$ cat config.mk
export PLATFORM = asap7
export DESIGN_NAME = uart_frame_ctrl
export DESIGN_NICKNAME = d
export VERILOG_FILES = /design/src/rtl/uart_accel_pkg.sv /design/src/rtl/uart_frame_ctrl_idle_timer.sv /design/src/rtl/uart_frame_ctrl.sv
export SDC_FILE = /design/constraint.sdc
export NUM_CORES = 1
export LEC_CHECK = 0
export ABC_AREA = 1
export BUFFER_PORTS_ARGS = -buffer_cell BUFx2_ASAP7_75t_R
export CORE_UTILIZATION = 34
export CORNER = WC
export CTS_CLUSTER_SIZE = 12
export DETAILED_ROUTE_END_ITERATION = 6
export PLACE_DENSITY_LB_ADDON = 0.12
export REMOVE_ABC_BUFFERS = 1
export SYNTH_ARGS = -nofsm -noshare
export SYNTH_HDL_FRONTEND = slang
export SYNTH_SLANG_ARGS = --single-unit
$ cat constraint.sdc
# times in ps, capacitances in fF
create_clock -name clk -period 680 [get_ports clk]
set_input_delay 68 -clock clk [delete_from_list [all_inputs] [get_ports clk]]
set_output_delay 68 -clock clk [all_outputs]
set_load 1 [all_outputs]
$ cat src/rtl/uart_accel_pkg.sv
// Shared definitions for the UART accelerator framing path: byte width and
// the frame controller's state encoding.
package uart_accel_pkg;

    localparam int BYTE_W = 8;

    typedef enum logic [2:0] {
        ST_IDLE,
        ST_RX,
        ST_LAUNCH,
        ST_COMPUTE,
        ST_TX_SEND,
        ST_TX_WAIT,
        ST_DONE
    } state_t;

endpackage

$ cat src/rtl/uart_frame_ctrl_idle_timer.sv
// Inter-byte idle timer. Counts enabled cycles since the last clear and raises
// a one-cycle expired pulse on the cycle whose edge would bring the count to MAX.
// A clear in that same cycle suppresses expiry. MAX = 0 disables the timer.
module idle_timer #(
    parameter int unsigned MAX = 1000000
) (
    input  logic clk,
    input  logic reset,
    input  logic clear,
    input  logic enable,
    output logic expired
);

    generate
        if (MAX == 0) begin : g_off
            logic unused_inputs;
            assign unused_inputs = ^{clk, reset, clear, enable};
            assign expired       = 1'b0;
        end else begin : g_on
            localparam int CW = $clog2(MAX + 1);

            logic [CW-1:0] cnt_q;
            logic [CW-1:0] cnt_d;

            // Next count: restart on clear or when disabled, saturate at MAX
            always_comb begin
                cnt_d = cnt_q;
                if (clear || !enable) begin
                    cnt_d = '0;
                end else if (cnt_q != CW'(MAX)) begin
                    cnt_d = cnt_q + 1'b1;
                end
            end

            // Count register
            always_ff @(posedge clk or posedge reset) begin
                if (reset) begin
                    cnt_q <= '0;
                end else begin
                    cnt_q <= cnt_d;
                end
            end

            assign expired = enable && !clear && (cnt_q == CW'(MAX - 1));
        end
    endgenerate

endmodule

$ cat src/rtl/uart_frame_ctrl.sv
// Framing controller: gathers operand bytes from uart_rx, launches the
// accelerator, then returns the result to uart_tx one byte at a time (LSB first).
module uart_frame_ctrl
    import uart_accel_pkg::*;
#(
    parameter int NUM_OPERANDS   = 2,
    parameter int OPERAND_BYTES  = 1,
    parameter int RESULT_BYTES   = 1,
    parameter int TIMEOUT_CYCLES = 1000000
) (
    input  logic                                        clk,
    input  logic                                        reset,
    input  logic                                        rx_valid,
    input  logic [7:0]                                  rx_data,
    output logic                                        acc_start,
    output logic [NUM_OPERANDS*8*OPERAND_BYTES-1:0]     acc_operands,
    input  logic                                        acc_done,
    input  logic [RESULT_BYTES*8-1:0]                   acc_result,
    output logic                                        tx_start,
    output logic [7:0]                                  tx_data,
    input  logic                                        tx_done,
    output logic [RESULT_BYTES*8-1:0]                   result_q,
    output logic                                        busy,
    output logic [7:0]                                  frame_count,
    output logic                                        timeout_err,
    output logic                                        overrun_err
);

    localparam int N     = NUM_OPERANDS * OPERAND_BYTES;
    localparam int OPS_W = N * BYTE_W;
    localparam int RES_W = RESULT_BYTES * BYTE_W;
    localparam int BCW   = $clog2(N + 1);
    localparam int TCW   = $clog2(RESULT_BYTES + 1);

    state_t             state_q, state_d;
    logic [OPS_W-1:0]   ops_q, ops_d;
    logic [BCW-1:0]     bcnt_q, bcnt_d;
    logic [TCW-1:0]     idx_q, idx_d;
    logic [RES_W-1:0]   res_q, res_d;
    logic [7:0]         tx_data_q, tx_data_d;
    logic               tx_start_q, tx_start_d;
    logic [7:0]         fcnt_q, fcnt_d;
    logic               to_err_q, to_err_d;
    logic               ov_err_q, ov_err_d;
    logic               timer_expired;

    idle_timer #(
        .MAX (TIMEOUT_CYCLES)
    ) u_idle_timer (
        .clk     (clk),
        .reset   (reset),
        .clear   (rx_valid),
        .enable  (state_q == ST_RX),
        .expired (timer_expired)
    );

    // Next-state, datapath updates and sticky error flags
    always_comb begin
        state_d    = state_q;
        ops_d      = ops_q;
        bcnt_d     = bcnt_q;
        idx_d      = idx_q;
        res_d      = res_q;
        tx_data_d  = tx_data_q;
        tx_start_d = 1'b0;
        fcnt_d     = fcnt_q;
        to_err_d   = to_err_q;
        ov_err_d   = ov_err_q;

        case (state_q)
            ST_IDLE: begin
                if (rx_valid) begin
                    // Previous frame's operands stay visible until this first byte.
                    ops_d               = '0;
                    ops_d[BYTE_W-1:0]   = rx_data;
                    bcnt_d              = BCW'(1);
                    state_d             = (N == 1) ? ST_LAUNCH : ST_RX;
                end
            end
            ST_RX: begin
                if (rx_valid) begin
                    ops_d[BYTE_W*bcnt_q +: BYTE_W] = rx_data;
                    bcnt_d = bcnt_q + 1'b1;
                    if (bcnt_q == BCW'(N - 1)) begin
                        state_d = ST_LAUNCH;
                    end
                end else if (timer_expired) begin
                    ops_d    = '0;
                    bcnt_d   = '0;
                    to_err_d = 1'b1;
                    state_d  = ST_IDLE;
                end
            end
            ST_LAUNCH: begin
                // acc_done is deliberately not looked at while acc_start is high.
                state_d = ST_COMPUTE;
            end
            ST_COMPUTE: begin
                if (acc_done) begin
                    res_d   = acc_result;
                    idx_d   = '0;
                    state_d = ST_TX_SEND;
                end
            end
            ST_TX_SEND: begin
                tx_data_d  = res_q[BYTE_W*idx_q +: BYTE_W];
                tx_start_d = 1'b1;
                state_d    = ST_TX_WAIT;
            end
            ST_TX_WAIT: begin
                if (tx_done) begin
                    if (idx_q == TCW'(RESULT_BYTES - 1)) begin
                        state_d = ST_DONE;
                    end else begin
                        idx_d   = idx_q + 1'b1;
                        state_d = ST_TX_SEND;
                    end
                end
            end
            ST_DONE: begin
                fcnt_d  = fcnt_q + 8'd1;
                bcnt_d  = '0;
                idx_d   = '0;
                state_d = ST_IDLE;
            end
            default: begin
                state_d = ST_IDLE;
            end
        endcase

        // Bytes arriving after the operands are complete are dropped and flagged.
        if (rx_valid && (state_q != ST_IDLE) && (state_q != ST_RX)) begin
            ov_err_d = 1'b1;
        end
    end

    // State and datapath registers; reset discards any partial frame
    always_ff @(posedge clk or posedge reset) begin
        if (reset) begin
            state_q    <= ST_IDLE;
            ops_q      <= '0;
            bcnt_q     <= '0;
            idx_q      <= '0;
            res_q      <= '0;
            tx_data_q  <= '0;
            tx_start_q <= 1'b0;
            fcnt_q     <= '0;
            to_err_q   <= 1'b0;
            ov_err_q   <= 1'b0;
        end else begin
            state_q    <= state_d;
            ops_q      <= ops_d;
            bcnt_q     <= bcnt_d;
            idx_q      <= idx_d;
            res_q      <= res_d;
            tx_data_q  <= tx_data_d;
            tx_start_q <= tx_start_d;
            fcnt_q     <= fcnt_d;
            to_err_q   <= to_err_d;
            ov_err_q   <= ov_err_d;
        end
    end

    assign acc_start    = (state_q == ST_LAUNCH);
    assign acc_operands = ops_q;
    assign tx_start     = tx_start_q;
    assign tx_data      = tx_data_q;
    assign result_q     = res_q;
    assign busy         = (state_q != ST_IDLE);
    assign frame_count  = fcnt_q;
    assign timeout_err  = to_err_q;
    assign overrun_err  = ov_err_q;

endmodule

# == After elaboration in Yosys (flattened, before gate mapping) ==
# Index checks and enable logic that the tools add are counted.
# classes
n_addsub,5
eq_ne,15
n_shift,3
muxes,24
n_bitwise,1
n_reduce_logical,19
# op_table
op,n
16-bit 2-to-1 mux,3
20-bit 2-to-1 mux,2
5-bit negation with 34-bit output,1
"8-bit by 34-bit variable shift with 16-bit output, first input constant",1
8-bit by 34-bit indexed part select with 16-bit output,1
16-bit one-hot mux with 2 select lines,1
"20-bit by 1-bit adder with 20-bit output, second input constant",1
"20-bit equality test, second input constant",1
"20-bit inequality test, second input constant",1
3-bit 2-to-1 mux,6
3-bit one-hot mux with 6 select lines,1
16-bit bitwise mux,1
3-bit AND reduction,4
"3-bit equality test, second input constant",3
3-bit nonzero test,3
"8-bit by 1-bit adder with 8-bit output, second input constant",1
2-bit 2-to-1 mux,4
8-bit by 5-bit indexed part select with 8-bit output,1
"3-bit by 2-bit equality test with 1-bit output, second input constant",2
"2-bit inequality test, second input constant",3
"3-bit inequality test, second input constant",2
2-bit one-hot mux with 3 select lines,1
5-bit AND reduction,1
1-bit logical AND,4
13 further kinds,18
# word_totals
reg_bits,69
inputBits,21
output_inout_bits,45
elab_cells,78

# == Depth between registers and ports, before layout ==
# Gate-level depths: netlist of run 1.
# logic_depth
word_depth,6
depth_mapped,9
depth_no_buf,9

# == Hierarchy ==
# A second synthesis of run 1 with hierarchy kept.
# hier_totals
cells_unflattened,404
hier_area_um2,55.594
# modules_own_cells
mod,instances,cells_each,area_per_inst_um2,seq_area_each_um2
uart_frame_ctrl,1,256,36.056,18.196
idle_timer,1,148,19.537,7.582

# == Worst setup path before layout of run 1 ==
# No wires, ideal clock.
# synth_timing
path_kind,register -> register
from,reg state_q[0]
to,reg u_idle_timer.g_on.cnt_q[15]
setup_ps,34.6
arrival_ps,384.9
required_time_ps,645.4
path_slack_ps,260.6
stages_incl_launch_ff,9
path_buffers,2
synth_period_minus_slack_ps,419.4
cell_sequence,DFFASRHQNx1 -> INVx4 -> AND3x4 -> AND2x2 -> BUFx3 -> INVx3 -> BUFx6f -> AOI21x1 -> OA21x2
# synth_between
elab_chain_cells,4
word_cells_on_any_way,5
classes_between,1 x eq/ne; 1 x mux; 3 x reduce/logical
# synth_rtl
item,line,source
from (decl),uart_frame_ctrl.sv:35,"state_t state_q, state_d;"
from (signal assigned),uart_frame_ctrl.sv:151,state_q <= state_d;
3-bit by 1-bit equality test with 1-bit output *,uart_frame_ctrl.sv:53,".enable (state_q == ST_RX),"
1-bit logical NOT *,uart_frame_ctrl_idle_timer.sv:28,if (clear || !enable) begin
1-bit logical OR *,uart_frame_ctrl_idle_timer.sv:28,
20-bit 2-to-1 mux / 2-bit nonzero test (equally long branches),-,
to (signal assigned),uart_frame_ctrl_idle_timer.sv:40,cnt_q <= cnt_d;
to (decl),uart_frame_ctrl_idle_timer.sv:22,logic [CW-1:0] cnt_q;
# Mark *: on every way between the ends. The rest lies on a longest branch, timed or not.
# A chain may end at the register's enable or synchronous reset.

# == Final worst setup path of run 1 ==
# layout_timing
from,reg state_q[0]
to,"reg ops_q[12], in the netlist acc_operands[12]"
# layout_between
elab_chain_cells,5
word_cells_on_any_way,9
classes_between,3 x eq/ne; 1 x mux; 5 x reduce/logical
# layout_rtl
item,line,source
3-bit by 1-bit equality test with 1-bit output,"uart_frame_ctrl.sv:53, uart_frame_ctrl.sv:70",
1-bit logical AND (2 in series),uart_frame_ctrl_idle_timer.sv:44,assign expired = enable && !clear && (cnt_q == CW'(MAX - 1));
3-bit inequality test (no line),-,
3-bit AND reduction (no line),-,
to (signal assigned),uart_frame_ctrl.sv:152,ops_q <= ops_d;
to (decl),uart_frame_ctrl.sv:36,"logic [OPS_W-1:0] ops_q, ops_d;"
# Parallel ways exist; a longest one is shown, timed or not.

==> metrics.cfg, run 1 <==
[clock_network]
post-cts-setup-buffer-count=0
numCtsBuffers=9
ctsResizeCount=0
root_buffer=BUFx4
path_clk_slew_ps=31
cts_sinks=68
ctsHtreeMaxLevel=3
clock_path_buffers=2
holdBufCountCts=0
clock_latency_ps=91
cts_tree=done

[placement]
place.gp.congestion=0.5244
dp_cells=613
dp_slack_ps=205.1
dp_hpwl_um=752.6
port_buffers=65
placed_area_um2=64.88

[critical_path]
critPathSlowestCell=DFFASRHQNx1
crit_arrival_ps=534
critPathKind=flop to flop
cp-start-kind=flop
crit_path_max_fanout=11
required_ps=737
crit_top_cell=OAI21x1
max_stage_delay_ps=132
cp_cell_sequence=INVx4 > AND3x4 > AND2x2 > OAI21x1 > AND3x1 > OAI21x1
cp-end-kind=flop

[sta]
period_needed_ps=477.2
tns_ps=0
setup_viol=0
slew_headroom_pct=25.40
rsz0062_at_grt=no
slew_violations=0
finalHoldViolCount=0
layout_worst_path_cycle_share_pct=70.18
worst_pin_slew_ps=238.7
setup_slack_ps=202.8
fin_skew_ps=6.161
clock.fmax_mhz=2095
holdWs_ps=15.65

[outcome]
status=finished clean

[yosys]
yosysSeqAreaShare_pct=46.54
syn_inst=397
synth_cell_types=33
synth_flop_cell=DFFASRHQNx1
ys_seq_elements=68
synth-async-reset-ratio_pct=100.0
synth.avg_cell_area_um2=0.1395
yosysWarnings=1
netlist_area_um2=55.39

[power_and_ir_drop]
pwr-share-clk_pct=18.5
combPwrFrac_pct=46.1
p_leak_nw=611.0
irDropWorstVdd_mv=1.232
seqPwrFrac_pct=35.4
p_sw_uw=140.1
p_per_area_mw_per_mm2=5195
power_uw=345.7
p_int_uw=205.0
sw_frac_of_total_pct=40.53

[finish]
nFillCells=862
instances_no_fill=628
design.final.nets=553
area_delta_synth_final_pct=20.14
antenna_cells=0
stdcell_area_um2=66.54
drive_above_1_share_pct=24.81
final_core_util_pct=42.22

[flow_run]
maxCapViolCount=0

[route]
via_count=3610
ant_nets=0
drc_errors=0
routed_via_density=5.748
drt_first_pass_iters=3
drtIter0Drc=66
drt-total-wl_um=998
drt-wirelength-per-cell_um=1.589

[global_route]
track_usage_pct=5.978
grt_max_degree=51
grt_pass1_vias=3452
grt_overflow=0
grt_pass1_wl_mm=1.643

[floorplanning]
rows=46
chipWidth_um=14.76
ios=66
die_h_um=14.76
die_area_um2=217.9
initial_core_util_pct=35.14
coreArea_um2=157.6

[hold_path]
min-delay-path-class=input pin to flop

-- power groups by stage --
stage / Clock, mW / Combinational [mW] / Sequential (mW)
2_1_floorplan: 0 / 0.123 / 0.123
3_3_place_gp: 0 / 0.161 / 0.124
3_5_place_dp: 0 / 0.162 / 0.125
4_1_cts: 0.0658 / 0.162 / 0.123
5_1_grt: 0.0688 / 0.171 / 0.124
6_report: 0.0639 / 0.160 / 0.122
-- placed cells by master (no fill, tap or decap), types with 5 or more instances in the layout --
cell	synthesis	layout
INVx1	80	79
NAND2x1	28	28
BUFx2	4	68
NAND2x2	5	5
BUFx4	0	9
OA21x2	13	13
TIEHIx1	1	68
DFFASRHQNx1	68	68
XOR2x2	7	7
NOR2x1	42	42
OR3x1	13	13
AND3x1	18	18
AND2x2	11	11
AOI21x1	9	9
OAI21x1	25	25
AO21x1	26	26
NAND3x1	16	16
-- critical path: cells and delay by family, from the launching register on --
family                 cells  cell delay [ps]
and+or+nand+nor            3              191
AOI/OAI and AO/OA          2               85
buffers and inverters      1               32
DFF                        1              132
-- sequential cells by signal (all words and copies together), names as in the netlist --
signal	flops
u_idle_timer.g_on.cnt_q	20
state_q	3
tx_data	8
timeout_err	1
overrun_err	1
acc_operands	16
result_q	8
frame_count	8
bcnt_q	2
tx_start	1
-- routing by layer --
layer	track usage, %	vias to the layer above	routed length (µm)
M1	-	1441	-
M6	0	0	0
M2	13.14	2000	412
M5	2.633	0	50
M4	1.937	54	56
M7	0	-	0
M3	11.64	115	478
-- cell type report --
| class | instances | area (µm²) | area share [%] |
|---|---|---|---|
| Clock buffer | 14 | 1.589 | 2.388 |
| Clock inverter | 1 | 0.07290 | 0.1096 |
| Inverter | 86 | 3.995 | 6.004 |
| Multi-Input combinational cell | 233 | 24.64 | 37.03 |
| Sequential cell | 68 | 25.78 | 38.74 |
| Tap cell | 92 | 2.683 | 4.032 |
| Tie cell | 68 | 2.974 | 4.470 |
| Timing Repair Buffer | 66 | 4.811 | 7.231 |
-- cell families (layout without fill, tap and decap cells) --
kind of cell / Yosys count / in the layout / share of synthesized area (%)
xor+xnor: 7 / 7 / 2.027
flops: 68 / 68 / 46.54
simple gates: 149 / 149 / 27.82
other cells: 1 / 68 / 0.07897
buf+inv: 95 / 167 / 8.897
compound gates: 77 / 77 / 14.64
-- path summary, 6_finish.rpt --
| kind | startpoint | endpoint | slack (ps) | cells past startpoint |
|---|---|---|---|---|
| min in group asynchronous | reset | frame_count[0]$_DFFE_PP0P_ | 27 | 2 |
| hold reg to reg | timeout_err$_DFFE_PP0P_ | timeout_err$_DFFE_PP0P_ | 80 | 1 |
| max in group asynchronous | reset | frame_count[6]$_DFFE_PP0P_ | 472 | 3 |
| hold / removal | rx_valid | overrun_err$_DFFE_PP0P_ | 16 | 2 |
| setup / recovery | state_q[0]$_DFFE_PP0P_ | acc_operands[12]$_DFFE_PP0P_ | 203 | 6 |
| setup reg to reg | state_q[0]$_DFFE_PP0P_ | acc_operands[12]$_DFFE_PP0P_ | 203 | 6 |
-- synthesized netlist by cell type, types with 5 or more instances --
library cell | count | share of area [%]
AOI21x1 | 9 | 1.9
NOR2x1 | 42 | 6.6
NAND2x2 | 5 | 1.3
NAND2x1 | 28 | 4.4
OAI21x1 | 25 | 5.3
AND3x1 | 18 | 2.8
XOR2x2 | 7 | 2.0
OR3x1 | 13 | 2.1
INVx1 | 80 | 6.3
NAND3x1 | 16 | 4.6
DFFASRHQNx1 | 68 | 47
AO21x1 | 26 | 4.1
AND2x2 | 11 | 1.7
OA21x2 | 13 | 2.4
Power figures use the tool's default switching activity.
==> run 2: changes to the inputs <==
clock period = 450 ps   (was 680 ps; I/O delays follow)
==> run 2 against run 1 <==
  * Power increased by 54%
  * Hold slack got worse by 9.3 ps
  * Design area increased by 3.1%
  * Setup slack got worse by 170 ps
  * Critical endpoint is now acc_operands[2]$_DFFE_PP0P_
==> metrics.cfg, run 2 (same netlist as run 1, synthesis figures left out) <==
[finish]
largest_register_ffs=20  ; unchanged
stdcell_area_um2=68.63  ; was 66.54 µm²
nFillCells=860  ; was 862
regArea_um2=25.78  ; unchanged
layout_common_cells=92 x BUFx2, 79 x INVx1, 68 x DFFASRHQNx1, 68 x TIEHIx1, 42 x NOR2x1  ; was 79 x INVx1, 68 x DFFASRHQNx1, 68 x TIEHIx1, 68 x BUFx2, 42 x NOR2x1
design.final.nets=580  ; was 553
largest-register=u_idle_timer.g_on.cnt_q  ; unchanged
final_common_cell=BUFx2  ; was INVx1
drive_above_1_share_pct=28.60  ; was 24.81%
area_delta_synth_final_pct=23.90  ; was 20.14%
antenna_cells=0  ; unchanged
multi_input_area_um2=24.65  ; was 24.64 µm²

[global_route]
grt_max_degree=39  ; was 51
track_usage_pct=6.148  ; was 5.978%
grt_pass1_vias=3653  ; was 3452
grt_overflow=0  ; unchanged
grt_pass1_wl_mm=1.699  ; was 1.643 mm

[sta]
tns_ps=0  ; unchanged
clock.fmax_mhz=2378  ; was 2095 MHz
holdWs_ps=6.370  ; was 15.65 ps
rsz0062_at_grt=no  ; unchanged
slew_headroom_pct=42.91  ; was 25.40%
slew_violations=0  ; unchanged
setup_viol=0  ; unchanged
fin_skew_ps=5.132  ; was 6.161 ps
layout_worst_path_cycle_share_pct=93.47  ; was 70.18%
worst_pin_slew_ps=182.7  ; was 238.7 ps
finalHoldViolCount=0  ; unchanged
period_needed_ps=420.6  ; was 477.2 ps

[clock_network]
clock_latency_ps=90  ; was 91 ps
root_buffer=BUFx4  ; unchanged
path_clk_slew_ps=32  ; was 31 ps
clock_path_buffers=2  ; unchanged
post-cts-setup-buffer-count=0  ; unchanged
cts_sinks=68  ; unchanged
ctsHtreeMaxLevel=3  ; unchanged
cts_tree=done  ; unchanged
numCtsBuffers=9  ; unchanged

[route]
dr_wl_m3_um=479  ; was 478 µm
via_count=3746  ; was 3610
drt-wirelength-per-cell_um=1.569  ; was 1.589 µm
drt-total-wl_mm=1.028  ; was 998 µm
drt_first_pass_iters=4  ; was 3
wl_m4_um=61  ; was 56 µm
drtIter0Drc=105  ; was 66
ant_nets=0  ; unchanged
drc_errors=0  ; unchanged
routed_via_density=5.719  ; was 5.748
wl_m2_um=433  ; was 412 µm

[outcome]
status=finished clean  ; unchanged

[critical_path]
r2r-end=acc_operands[2]$_DFFE_PP0P_  ; was acc_operands[12]$_DFFE_PP0P_
reg2regPathDepth=8  ; was 6
cp-end-kind=flop  ; unchanged
crit_path_max_fanout=8  ; was 11
regToRegStartpoint=u_idle_timer.g_on.cnt_q[0]$_DFFE_PP0P_  ; was state_q[0]$_DFFE_PP0P_
cp-start-kind=flop  ; unchanged
required_ps=512  ; was 737 ps
r2r_slack_ps=29  ; was 203 ps
critPathKind=flop to flop  ; unchanged
crit_arrival_ps=482  ; was 534 ps

[floorplanning]
rows=46  ; unchanged
ios=66  ; unchanged
initial_core_util_pct=35.14  ; unchanged
chipWidth_um=14.76  ; unchanged
coreArea_um2=157.6  ; unchanged
die_area_um2=217.9  ; unchanged
die_h_um=14.76  ; unchanged

[power_and_ir_drop]
p_leak_nw=648.1  ; was 611.0 nW
p_per_area_mw_per_mm2=7742  ; was 5195 mW/mm²
irDropWorstVdd_mv=1.943  ; was 1.232 mV

[flow_run]
maxCapViolCount=0  ; unchanged

[hold_path]
min-delay-path-class=input pin to flop  ; unchanged
min_path_cells=4  ; was 2
hold_end=acc_operands[11]$_DFFE_PP0P_  ; was overrun_err$_DFFE_PP0P_
hold_start=rx_data[3]  ; was rx_valid

[placement]
placed_area_um2=66.00  ; was 64.88 µm²
place.gp.congestion=0.5302  ; was 0.5244
port_buffers=65  ; unchanged
dp_hpwl_um=781.7  ; was 752.6 µm

==> run 2: cell types whose count changed in the layout (fill, tap and decap cells not counted) <==
cell | before | now
BUFx2 | 68 | 92
BUFx3 | 0 | 2
AND3x1 | 18 | 17
AND3x2 | 0 | 1
BUFx6f | 0 | 1
==> run 2: power by group <==
group	leakage, nW	switching, mW	internal [mW]
combinational	482	0.146	0.106
sequential	139	0.0219	0.161
clock	27.7	0.0469	0.0496
==> run 2: area by class of cell <==
type / count / area share (%)
clock buffer: 14 / 2.316
clock inverter: 1 / 0.1062
inverter: 86 / 5.821
multi-input combinational: 233 / 35.93
sequential: 68 / 37.56
tap: 92 / 3.909
tie: 68 / 4.334
timing repair buffer: 93 / 10.03
==> run 2: worst max-delay path by stage <==
stage	startpoint	to	slack, ps
2_1_floorplan	state_q[0]$_DFFE_PP0P_	acc_operands[10]$_DFFE_PP0P_	15
3_3_place_gp	u_idle_timer.g_on.cnt_q[0]$_DFFE_PP0P_	acc_operands[13]$_DFFE_PP0P_	33
3_5_place_dp	u_idle_timer.g_on.cnt_q[3]$_DFFE_PP0P_	acc_operands[13]$_DFFE_PP0P_	22
4_1_cts	u_idle_timer.g_on.cnt_q[3]$_DFFE_PP0P_	acc_operands[13]$_DFFE_PP0P_	20
5_1_grt	u_idle_timer.g_on.cnt_q[0]$_DFFE_PP0P_	acc_operands[4]$_DFFE_PP0P_	13
6_report	u_idle_timer.g_on.cnt_q[0]$_DFFE_PP0P_	acc_operands[2]$_DFFE_PP0P_	29
==> run 2: critical path, cell delays in order (launching register included) <==
cell,delay [ps]
DFFASRHQNx1,107
NOR2x2,48
NAND2x2,41
NOR2x1,28
NAND2x1,26
OAI21x1,36
NAND2x2,53
OAI21x1,26
NAND2x1,23
==> run 2: what timing repair did <==
action | 4_1_cts | 5_1_grt
setup endpoints to repair | 0 | 1
gates resized for setup | 0 | 1
hold buffers | 11 | 2
hold endpoints to repair | 46 | 2
==> run 2: metal layers <==
metal  part of all wire [%]  up-vias  track usage (%)
M7                        0        -                0
M1                        -     1495                -
M5                      5.4        0            2.652
M2                       42     2064            13.97
M3                       47      135            11.83
M4                      5.9       52            1.752
M6                        0        0                0
==> run 2: per-stage QoR <==
stage	cells	util [%]	worst slack (ps)	power (mW)
global route	655	43.54	12.63	0.5587
detailed placement	627	41.88	22.21	0.4393
finish	655	43.54	29.39	0.5313
CTS	653	43.44	19.59	0.5376
floorplan	455	-	14.98	0.3708
global placement	627	41.88	32.85	0.4368
==> run 3: changes to the inputs <==
CORE_UTILIZATION = 50   (was 34)
RECOVER_POWER = 25   (was default)
==> run 3 against run 2 <==
  * Critical path depth down 2
  * Critical endpoint unchanged
  * Largest power group unchanged
  * The flow now finishes with violations (max-slew violations)
  * Sequential share of layout area grew 0.22 points
  * Clock power shrank 15%
  * Critical path type unchanged
==> metrics.cfg, run 3 (same netlist as run 1, synthesis figures left out) <==
[power_and_ir_drop]
irDropWorstVdd_mv=3.870  ; was 1.943 mV
p_per_area_mw_per_mm2=7571  ; was 7742 mW/mm²
p_leak_nw=646.4  ; was 648.1 nW
power_uw=516.6  ; was 531.3 µW

[critical_path]
crit_buf_inv=0  ; unchanged
cp-start-kind=flop  ; unchanged
cp_cell_sequence=AND3x4 > AND2x2 > OAI21x1 > NAND2x2 > OAI21x1 > NAND2x1  ; was NOR2x2 > NAND2x2 > NOR2x1 > NAND2x1 > OAI21x1 > NAND2x2 > OAI21x1 > NAND2x1
crit_path_max_fanout=8  ; unchanged
critPathSlowestCell=DFFASRHQNx1  ; unchanged
required_ps=516  ; was 512 ps
cp-end-kind=flop  ; unchanged
cp_top_family=simple AND/OR/NAND/NOR gates  ; unchanged
max_stage_delay_ps=135  ; was 107 ps
crit_top_cell=OAI21x1
critPathKind=flop to flop  ; unchanged
crit_arrival_ps=490  ; was 482 ps

[clock_network]
post-cts-setup-buffer-count=0  ; unchanged
numCtsBuffers=9  ; unchanged
cts_tree=done  ; unchanged
clock_latency_ps=95  ; was 90 ps
ctsHtreeMaxLevel=3  ; unchanged
path_clk_slew_ps=53  ; was 32 ps
cts_sinks=68  ; unchanged
root_buffer=BUFx2  ; was BUFx4
clock_path_buffers=2  ; unchanged

[finish]
antenna_cells=0  ; unchanged
drive_above_1_share_pct=29.05  ; was 28.60%
design.final.nets=584  ; was 580
layout_common_cells=105 x BUFx2, 80 x INVx1, 68 x DFFASRHQNx1, 68 x TIEHIx1, 42 x NOR2x1  ; was 92 x BUFx2, 79 x INVx1, 68 x DFFASRHQNx1, 68 x TIEHIx1, 42 x NOR2x1
area_delta_synth_final_pct=23.19  ; was 23.90%
largest-register=u_idle_timer.g_on.cnt_q  ; unchanged
final_core_util_pct=63.48  ; was 43.54%
final_common_cell=BUFx2  ; unchanged
nFillCells=607  ; was 860
largest_register_ffs=20  ; unchanged

[floorplanning]
coreArea_um2=107.5  ; was 157.6 µm²
ios=66  ; unchanged
initial_core_util_pct=51.53  ; was 35.14%
rows=38  ; was 46
die_h_um=12.53  ; was 14.76 µm
chipWidth_um=12.53  ; was 14.76 µm
die_area_um2=156.9  ; was 217.9 µm²

[route]
ant_nets=0  ; unchanged
drt_first_pass_iters=3  ; was 4
drt-total-wl_um=961  ; was 1.028 mm
routed_via_density=5.893  ; was 5.719
drtIter0Drc=65  ; was 105
drc_errors=0  ; unchanged
drt-wirelength-per-cell_um=1.492  ; was 1.569 µm
via_count=3795  ; was 3746

[placement]
place.gp.congestion=0.5621  ; was 0.5302
dp_hpwl_um=741.9  ; was 781.7 µm
port_buffers=65  ; unchanged

[sta]
tns_ps=0  ; unchanged
rsz0062_at_grt=no  ; unchanged
setup_viol=0  ; unchanged
clock.fmax_mhz=2358  ; was 2378 MHz
slew_headroom_pct=-77.69  ; was 42.91%
slew_violations=44  ; was 0
period_needed_ps=424.1  ; was 420.6 ps
worst_pin_slew_ps=568.6  ; was 182.7 ps
layout_worst_path_cycle_share_pct=94.25  ; was 93.47%
fin_skew_ps=8.751  ; was 5.132 ps
finalHoldViolCount=0  ; unchanged

[global_route]
grt_overflow=0  ; unchanged
track_usage_pct=7.991  ; was 6.148%
grt_pass1_wl_mm=1.614  ; was 1.699 mm
grt_pass1_vias=3724  ; was 3653
grt_max_degree=44  ; was 39

[outcome]
status=complete, but fails checks  ; was finished clean
violations=max-slew violations

[hold_path]
min-delay-path-class=input pin to flop  ; unchanged

[flow_run]
maxCapViolCount=0  ; unchanged

==> run 3: area by class of cell <==
| class | instances | area, µm² | share of cell area [%] |
|---|---|---|---|
| Timing Repair Buffer | 97 | 7.232 | 10.60 |
| Tap cell | 76 | 2.216 | 3.248 |
| Sequential cell | 68 | 25.78 | 37.78 |
| Clock buffer | 13 | 1.181 | 1.731 |
| Inverter | 86 | 3.966 | 5.812 |
| Clock inverter | 3 | 0.2333 | 0.3419 |
| Tie cell | 68 | 2.974 | 4.359 |
| Multi-Input combinational cell | 233 | 24.65 | 36.13 |
==> run 3: worst register-to-register path, stage by stage, from the launching register on <==
cell and delay, ps:
DFFASRHQNx1 135, AND3x4 65, AND2x2 50, OAI21x1 43, NAND2x2 53, OAI21x1 27, NAND2x1 22
==> run 3: layer usage <==
metal / routed length (µm) / track usage, % / vias to the layer above
M1: - / - / 1504
M2: 350 / 16.90 / 2054
M3: 486 / 16.77 / 175
M4: 66 / 1.771 / 62
M5: 59 / 3.770 / 0
M6: 0 / 0 / 0
M7: 0 / 0 / -
==> run 3: where the power goes <==
part	total [mW]	internal (mW)	switching (mW)
sequential	0.183	0.160	0.0232
clock	0.0824	0.0345	0.0478
combinational	0.251	0.106	0.144
==> run 3: stage by stage <==
step | instances | worst slack, ps | cell area, µm² | hold WS, ps
4_1_cts | 643 | 17.76 | 68.18 | 5.516
6_report | 644 | 25.88 | 68.23 | 12.68
5_1_grt | 644 | 2.972 | 68.23 | 3.130
3_3_place_gp | 608 | 34.77 | 65.38 | 82.71
2_1_floorplan | 455 | 14.98 | 57.36 | 54.89
3_5_place_dp | 608 | 25.94 | 65.38 | 83.62
==> run 3: final timing paths <==
| kind | from | endpoint | slack (ps) | cells past startpoint |
|---|---|---|---|---|
| worst max-delay path | state_q[1]$_DFFE_PP0P_ | acc_operands[2]$_DFFE_PP0P_ | 26 | 6 |
| min in group asynchronous | reset | frame_count[2]$_DFFE_PP0P_ | 126 | 3 |
| worst min register to register | acc_operands[12]$_DFFE_PP0P_ | acc_operands[12]$_DFFE_PP0P_ | 82 | 1 |
| max in group asynchronous | reset | acc_operands[5]$_DFFE_PP0P_ | 96 | 4 |
| worst min-delay path | acc_done | result_q[7]$_DFFE_PP0P_ | 13 | 3 |
| worst max register to register | state_q[1]$_DFFE_PP0P_ | acc_operands[2]$_DFFE_PP0P_ | 26 | 6 |
==> run 3: repair_timing <==
action / CTS / global route
hold endpoints to repair: 60 / 1
setup endpoints to repair: 0 / 5
resized for setup: 0 / 1
hold buffers: 19 / 1
